`src/rtl/econet_rx_frame.sv`:
```
// econet_rx_frame: Econet frame receiver sitting behind the RX PHY.
// Filters on destination station/network, checks the HDLC FCS
// (CRC-16/CCITT, reflected) and holds one accepted frame in a local
// byte buffer that the host reads at random and releases with frame_ack.
//
// Host handshake: frame_ready is the valid, frame_ack is the ready.
// The buffer is handed over on any edge where both are high; frame_ready
// drops on that edge and frame_ack is ignored while frame_ready is low.
module econet_rx_frame #(
    parameter int ADDR_W = 8
) (
    input  logic              econet_clk,
    input  logic              reset,
    input  logic [7:0]        data_in,
    input  logic              data_strobe,
    input  logic              frame_start,
    input  logic              frame_end,
    input  logic [7:0]        station_id,
    input  logic [7:0]        net_id,
    input  logic              promisc,
    output logic              frame_ready,
    output logic [ADDR_W:0]   frame_len,
    input  logic [ADDR_W-1:0] rd_addr,
    output logic [7:0]        rd_data,
    input  logic              frame_ack,
    output logic              err_strobe,
    output logic [1:0]        err_code,
    output logic [1:0]        fsm_state
);

    typedef enum logic [1:0] {
        IDLE    = 2'd0,
        RECV    = 2'd1,
        DISCARD = 2'd2
    } state_t;

    localparam int              DEPTH    = 1 << ADDR_W;
    localparam logic [ADDR_W:0] MIN_CNT  = (ADDR_W + 1)'(6);
    localparam logic [ADDR_W:0] FCS_LEN  = (ADDR_W + 1)'(2);
    localparam logic [15:0]     CRC_INIT = 16'hFFFF;
    localparam logic [15:0]     CRC_GOOD = 16'hF0B8;

    localparam logic [1:0] ERR_CRC     = 2'd0;
    localparam logic [1:0] ERR_RUNT    = 2'd1;
    localparam logic [1:0] ERR_LONG    = 2'd2;
    localparam logic [1:0] ERR_OVERRUN = 2'd3;

    state_t            state;
    logic              strobe_q;
    logic              end_q;
    logic [ADDR_W:0]   wr_cnt;
    logic [15:0]       crc;
    logic              lock_drop;
    logic [7:0]        mem [DEPTH];

    logic              byte_evt;
    logic              end_evt;
    logic              wr_en;
    logic              hdr_ok0;
    logic              hdr_ok1;

    // One CRC-16/CCITT byte step, LSB first, reflected polynomial.
    function automatic logic [15:0] crc_step(input logic [15:0] c, input logic [7:0] d);
        logic [15:0] r;
        r = c;
        for (int i = 0; i < 8; i++) begin
            r = (r[0] ^ d[i]) ? ((r >> 1) ^ 16'h8408) : (r >> 1);
        end
        return r;
    endfunction

    // Rising-edge events, header match and buffer write enable.
    always_comb begin
        byte_evt = data_strobe & ~strobe_q;
        end_evt  = frame_end & ~end_q;
        hdr_ok0  = promisc | (data_in == station_id) | (data_in == 8'hFF);
        hdr_ok1  = promisc | (data_in == 8'h00) | (data_in == net_id) | (data_in == 8'hFF);
        // frame_start and end events outrank a coincident byte; a full buffer takes no write.
        wr_en    = (state == RECV) & ~frame_start & ~end_evt & byte_evt & ~wr_cnt[ADDR_W];
    end

    assign fsm_state = state;

    // Frame buffer write port; contents are not reset.
    always_ff @(posedge econet_clk) begin
        if (wr_en) begin
            mem[wr_cnt[ADDR_W-1:0]] <= data_in;
        end
    end

    // Registered host read port.
    always_ff @(posedge econet_clk or posedge reset) begin
        if (reset) begin
            rd_data <= 8'h00;
        end else begin
            rd_data <= mem[rd_addr];
        end
    end

    // Receive FSM, edge registers, CRC, buffer ownership and error reporting.
    always_ff @(posedge econet_clk or posedge reset) begin
        if (reset) begin
            state       <= IDLE;
            strobe_q    <= 1'b0;
            end_q       <= 1'b0;
            wr_cnt      <= '0;
            crc         <= CRC_INIT;
            lock_drop   <= 1'b0;
            frame_ready <= 1'b0;
            frame_len   <= '0;
            err_strobe  <= 1'b0;
            err_code    <= 2'd0;
        end else begin
            strobe_q   <= data_strobe;
            end_q      <= frame_end;
            err_strobe <= 1'b0;

            if (frame_ready && frame_ack) begin
                frame_ready <= 1'b0;
            end

            if (frame_start) begin
                // Lock decision uses the pre-edge frame_ready, so an ack on the
                // same edge still loses this frame as an overrun.
                if (frame_ready) begin
                    state     <= DISCARD;
                    lock_drop <= 1'b1;
                end else begin
                    state     <= RECV;
                    wr_cnt    <= '0;
                    crc       <= CRC_INIT;
                    lock_drop <= 1'b0;
                end
            end else begin
                case (state)
                    IDLE: begin
                        state <= IDLE;
                    end
                    RECV: begin
                        if (end_evt) begin
                            state <= IDLE;
                            if (wr_cnt < MIN_CNT) begin
                                err_strobe <= 1'b1;
                                err_code   <= ERR_RUNT;
                            end else if (crc != CRC_GOOD) begin
                                err_strobe <= 1'b1;
                                err_code   <= ERR_CRC;
                            end else begin
                                frame_ready <= 1'b1;
                                frame_len   <= wr_cnt - FCS_LEN;
                            end
                        end else if (byte_evt) begin
                            if (wr_cnt[ADDR_W]) begin
                                err_strobe <= 1'b1;
                                err_code   <= ERR_LONG;
                                state      <= DISCARD;
                            end else begin
                                wr_cnt <= wr_cnt + 1'b1;
                                crc    <= crc_step(crc, data_in);
                                if ((wr_cnt == '0) && !hdr_ok0) begin
                                    state <= DISCARD;
                                end
                                if ((wr_cnt == (ADDR_W + 1)'(1)) && !hdr_ok1) begin
                                    state <= DISCARD;
                                end
                            end
                        end
                    end
                    DISCARD: begin
                        if (end_evt) begin
                            state <= IDLE;
                        end else if (byte_evt && lock_drop) begin
                            err_strobe <= 1'b1;
                            err_code   <= ERR_OVERRUN;
                            lock_drop  <= 1'b0;
                        end
                    end
                    default: begin
                        state <= IDLE;
                    end
                endcase
            end
        end
    end

endmodule

```
`config.mk`:
```
export PLATFORM = asap7
export DESIGN_NAME = econet_rx_frame
export DESIGN_NICKNAME = d
export VERILOG_FILES = /design/src/rtl/econet_rx_frame.sv
export SDC_FILE = /design/constraint.sdc
export NUM_CORES = 2
export LEC_CHECK = 0
export BUFFER_PORTS_ARGS = -buffer_cell BUFx2_ASAP7_75t_R
export CAP_MARGIN = 20
export CORE_MARGIN = 1.2
export CORE_UTILIZATION = 45
export CORNER = TC
export CTS_CLUSTER_SIZE = 28
export DETAILED_ROUTE_END_ITERATION = 6
export SYNTH_ARGS = -nofsm -noshare
export SYNTH_HDL_FRONTEND = slang
export SYNTH_SLANG_ARGS = --single-unit
```
`constraint.sdc`:
```
# times in ps, capacitances in fF
create_clock -name econet_clk -period 360 [get_ports econet_clk]
set_input_delay 54 -clock econet_clk [delete_from_list [all_inputs] [get_ports econet_clk]]
set_output_delay 54 -clock econet_clk [all_outputs]
set_load 1 [all_outputs]
```
# == Word-level counts from Yosys, hierarchy flattened ==
# Memories as Yosys holds them, arrays and structs flattened. A register that Yosys moved wholly into a read port is not among the register bits.
# Index checks and enable logic that the tools add are counted.
# classes
n_lt_le_gt_ge,1
add_sub_neg,2
eq_ne,18
mux,59
n_reduce_logical,19
n_bitwise,34
# op_table
operator,count
$mux W16,14
$mux W9,6
$mux W2,15
$not A2 Y3,8
$mux W1,21
$eq A8 B8 Y1,2
$ne A16 B16 Y1 const B,1
$ne A2 B2 Y1 const B,5
$reduce_and A5 Y1,2
$reduce_bool A2 Y1,5
$add A9 B1 Y9 const B,1
$eq A9 B1 Y1 const B,1
$logic_not A9 Y1,1
$lt A9 B3 Y1 const B,1
$ne A3 B3 Y1 const B,3
$sub A9 B2 Y9 const B,1
$eq A8 B8 Y1 const B,1
$logic_not A8 Y1,1
$pmux W2 S2,2
$xor A1 B1 Y1,8
$not A1 Y1,7
$reduce_and A7 Y1,1
$and A1 B1 Y1,6
$ne A6 B4 Y1 const B,1
other kinds (10),19
# word_totals
out_inout_bits,23
register_bits,43
wordCells,145
inputBits,39
mem_bits_rw,2048
n_memories,1
# mem_list
name,depth,word_bits,rd,rd_ports_with_merged_regs,write_ports,line_no,text
mem,256,8,1,1,1,54,logic [7:0] mem [DEPTH];

# == Logic depth before layout (Yosys ltp) ==
# depth
depth_word,21
mapped_depth,12

# == Least setup slack after synthesis ==
# Ideal clock, no wire load.
# synth_path
path_type,register to register
from,register end_q
to,memory mem[247][5]
stages_incl_launch_ff,13
path_slack_ps,-14.2
period_less_slack_ps,374.2
arrival_ps,356.2
path_buffers,4
setup_time_ps,18.0
required_time_ps,342.0
cell_sequence,DFFASRHQNx1 > NAND2x1 > AND4x1 > AND3x2 > AND2x4 > BUFx6f > AND3x1 > BUFx6f > BUFx12f > NAND2x2 > BUFx3 > NAND2x1 > OA21x2
# synth_between
elab_chain_len,8
# synth_rtl
item,line_no,text
start: declaration,50,logic end_q;
start signal: assignment,115,end_q <= frame_end;
$not A1 Y1,75,end_evt = frame_end & ~end_q;
$and A1 B1 Y1,75,
$not A1 Y1,79,wr_en = (state == RECV) & ~frame_start & ~end_evt & byte_evt & ~wr_cnt[ADDR_W];
$and A1 B1 Y1 (3 in series),79,
$mux W1,86,if (wr_en) begin
$mux W1 (not written as such),87,mem[wr_cnt[ADDR_W-1:0]] <= data_in;
end: declaration,54,
# No other way between the ends.

# == Worst setup path in the final report ==
# layout_path
from,register end_q
to,memory mem[29][6]
# Same word-level chain as after synthesis.

==> impl_metrics.tcl <==
set metrics [dict create \
    synth_seq_cells 2099 \
    r2r-start "end_q" \
    worstPathMaxFanout 16 \
    drt_iter0_markers 2495 \
    wl_m3_um 19000 \
    path_clk_slew_ps 22 \
    die_w_um 59.1 \
    path_class "reg2reg" \
    cts_tree "built" \
    worstHoldPathCells 5 \
    critPathRequiredTime_ps 470 \
    synthTopCellsByCount "AO21x1 (2690), NOR2x1 (2056), DFFHQNx1 (2048), BUFx2 (707), OA211x2 (595)" \
    cts_buffers 119 \
    nets 11400 \
    violations "slew limit, setup timing" \
    worstSkewPairLatency_ps 133 \
    syn-instance-count 11400 \
    holdCritPathClass "in2reg" \
    reg2reg_to "mem[29][6]" \
    cts_sinks 2099 \
    hold_start "data_in[2]" \
    yosysTopAreaCellShare_pct 41.3 \
    vias 102000 \
    crit_family "simple AND/OR/NAND/NOR gates" \
    slowest_delay_ps 66 \
    stdcell_count 12100 \
    cp_common_cell "BUFx12f" \
    crit_buf_inv 4 \
    multiInputGateArea_um2 714 \
    r2r_cells 11 \
    grt_start_max_net_pins 117 \
    synthTopCellsByArea "DFFHQNx1 (41%), AO21x1 (16%), NOR2x1 (12%)" \
    hold_viol_final 0 \
    post-synth-top-count-cell "AO21x1" \
    tightest_slew_ps 618 \
    finalWirelength_um 39000 \
    timing.final.ws_setup_ps -28.4 \
    clock-root-buffer "BUFx16f" \
    fill_cells 15400 \
    clockBufferDepth 4 \
    crit_arrival_ps 498 \
    power.total_w 0.0148 \
    power.density_nw_per_um2 9480 \
    ioPinCount 62 \
    slew_violations 88 \
    dieArea_um2 3490 \
    place_inst 11800 \
    portBuffers 61 \
    syn2layout_area_growth_pct 7.71 \
    r2r_setup_slack_ps -28 \
    synth_cell_types 46 \
    firstDrtPassIters 4 \
    regArea_um2 617 \
    dpl.hpwl_um 25900 \
    synth-seq-area-share_pct 42.6 \
    crit_slowest_cell "DFFASRHQNx1" \
    avgSynthCellArea_um2 0.127 \
    slew_headroom_pct -93.1 \
    critPathCaptureType "flip-flop" \
    clock-skew-final_ps 19.9 \
    viasPerCell 8.42 \
    wl_per_cell_um 3.24 \
    setup_viol 1639 \
    grt_overflow_total 0 \
    outcome "complete, but fails checks" \
    crit_start "end_q" \
    cts-htree-levels 3 \
    place.gp.congestion 0.599 \
    leakagePower_nw 1580 \
    yosys.area.top_type "DFFHQNx1" \
    antenna_cells 0 \
    row_count 209 \
    remaining_drc_errors 0 \
    m4WireLength_um 4020 \
    fin_crit_ps 388 \
    fmax_mhz 2570 \
    track_usage_pct 12.7 \
    synth_warnings 1 \
    synth_flop_cell "DFFHQNx1" \
    layout-drive-gt1-share_pct 23.6 \
    die_h_um 59.1 \
    initial_core_util_pct 45.3 \
    cp-start-kind "flip-flop" \
    async_reset_ff_share_pct 2.43 \
    maxCapViolations 0 \
    drt-m2-wl_um 15200 \
    fin_tns_setup_ps -21020 \
    grt_pass1_wl_um 55000 \
    hold_end "mem[96][2]" \
    core_area_um2 3200 \
    synth_area_um2 1450 \
    rsz0062_at_grt "yes" \
    ant_nets 0 \
    vdd_drop_max_uv 5430 \
    finalCritPeriodShare_pct 108 \
    grt_pass1_vias 87000 \
    cp_cell_sequence "NAND2x1, AND4x1, AND3x4, AND2x4, BUFx12f, BUFx12f, BUFx12f, AND3x1, BUFx6f, NOR2x1, AO21x1" \
    fin_util_pct 48.8 \
]
==> metal layers <==
layer | GRT usage [%] | share of wire (%) | up-vias
M2 | 30.8 | 39 | 57200
M4 | 2.92 | 10 | 446
M7 | 0.0315 | 0.028 | -
M1 | - | - | 37800
M5 | 1.69 | 1.9 | 7
M3 | 26.4 | 49 | 6075
M6 | 0 | 0.0077 | 4
==> tightest hold or removal path, cell delays in order <==
cell and delay, ps:
BUFx2 15, BUFx2 18, BUFx6f 18, BUFx6f 23, AO21x1 28
==> kinds of logic after synthesis <==
family	count (synthesis)	synth area share (%)
compound gates	3746	25.3
buf+inv	1688	8.33
xor+xnor	46	0.510
simple gates	3799	23.2
flops	2099	42.6
other cells	1	0.00302
==> sequential cells by signal, indices dropped and copies added (netlist names) <==
name,flops
crc,16
end_q,1
err_code,2
err_strobe,1
frame_len,9
frame_ready,1
fsm_state,2
lock_drop,1
mem,2048
rd_data,8
strobe_q,1
wr_cnt,9
==> metrics by stage <==
step | hold slack [ps] | setup slack, ps | cell area (um2)
final | 15.6 | -28.4 | 1560
after global routing | 5.28 | -39.1 | 1560
after CTS | 0.901 | -21.1 | 1550
after detailed placement | 63.0 | -108 | 1470
after global placement | 62.1 | -110 | 1470
after floorplan | 43.6 | -2.25 | 1450
==> cell usage in the layout (no fill, tap or decap), drive strengths merged <==
cell type	Yosys	layout
AND4	20	20
OR4	72	72
AO222	1	1
NAND3	1	1
OR3	107	107
TIEHI	1	51
INV	490	516
OA33	48	48
AOI22	10	10
OAI21	41	41
NAND2	576	576
AO21	2698	2698
DFFHQN	2048	2048
OA31	1	1
OR5	10	10
AO32	20	20
OA211	595	595
AO221	24	24
CKINVDC	0	3
XOR2	27	27
OR2	153	153
OA21	66	66
XNOR2	19	19
NOR2	2056	2056
AND2	511	514
AND3	291	291
OA22	5	5
DFFASRHQN	51	51
BUF	1198	1167
NOR3	1	1
AO33	16	16
OA222	5	5
AND5	1	1
AOI21	103	103
AO22	2	2
OAI22	27	27
AOI211	84	84
==> worst max-delay path by stage <==
stage / to / slack (ps) / cells after the start
floorplan: mem[247][5] / -2 / 12
global placement: rd_data[1] / -110 / 12
detailed placement: rd_data[1] / -108 / 12
CTS: mem[154][7] / -21 / 10
global route: mem[29][6] / -39 / 11
finish: mem[29][6] / -28 / 11
==> layout make-up <==
cell class / count / share of cell area [%]
clock inverter: 29 / 0.209
sequential: 2099 / 39.6
tie: 51 / 0.143
inverter: 490 / 1.40
tap: 629 / 1.18
clock buffer: 188 / 4.13
timing repair buffer: 979 / 7.60
multi-input combinational: 7594 / 45.8
==> repair_timing <==
action	in CTS	in global routing
hold endpoints to repair	553	0
endpoints found under the setup margin	1334	1934
hold buffers	59	0
cloned	3	21
setup buffers	3	4
gates resized for setup	20	127
pin swaps	0	4
==> power by group <==
group	internal, W	total, W	leakage (nW)	switching (W)
Sequential	0.00692	0.00696	442	0.0000367
Clock	0.00400	0.00655	106	0.00255
Combinational	0.000520	0.00126	1030	0.000737
No activity file was read; power rests on OpenSTA's default activity.
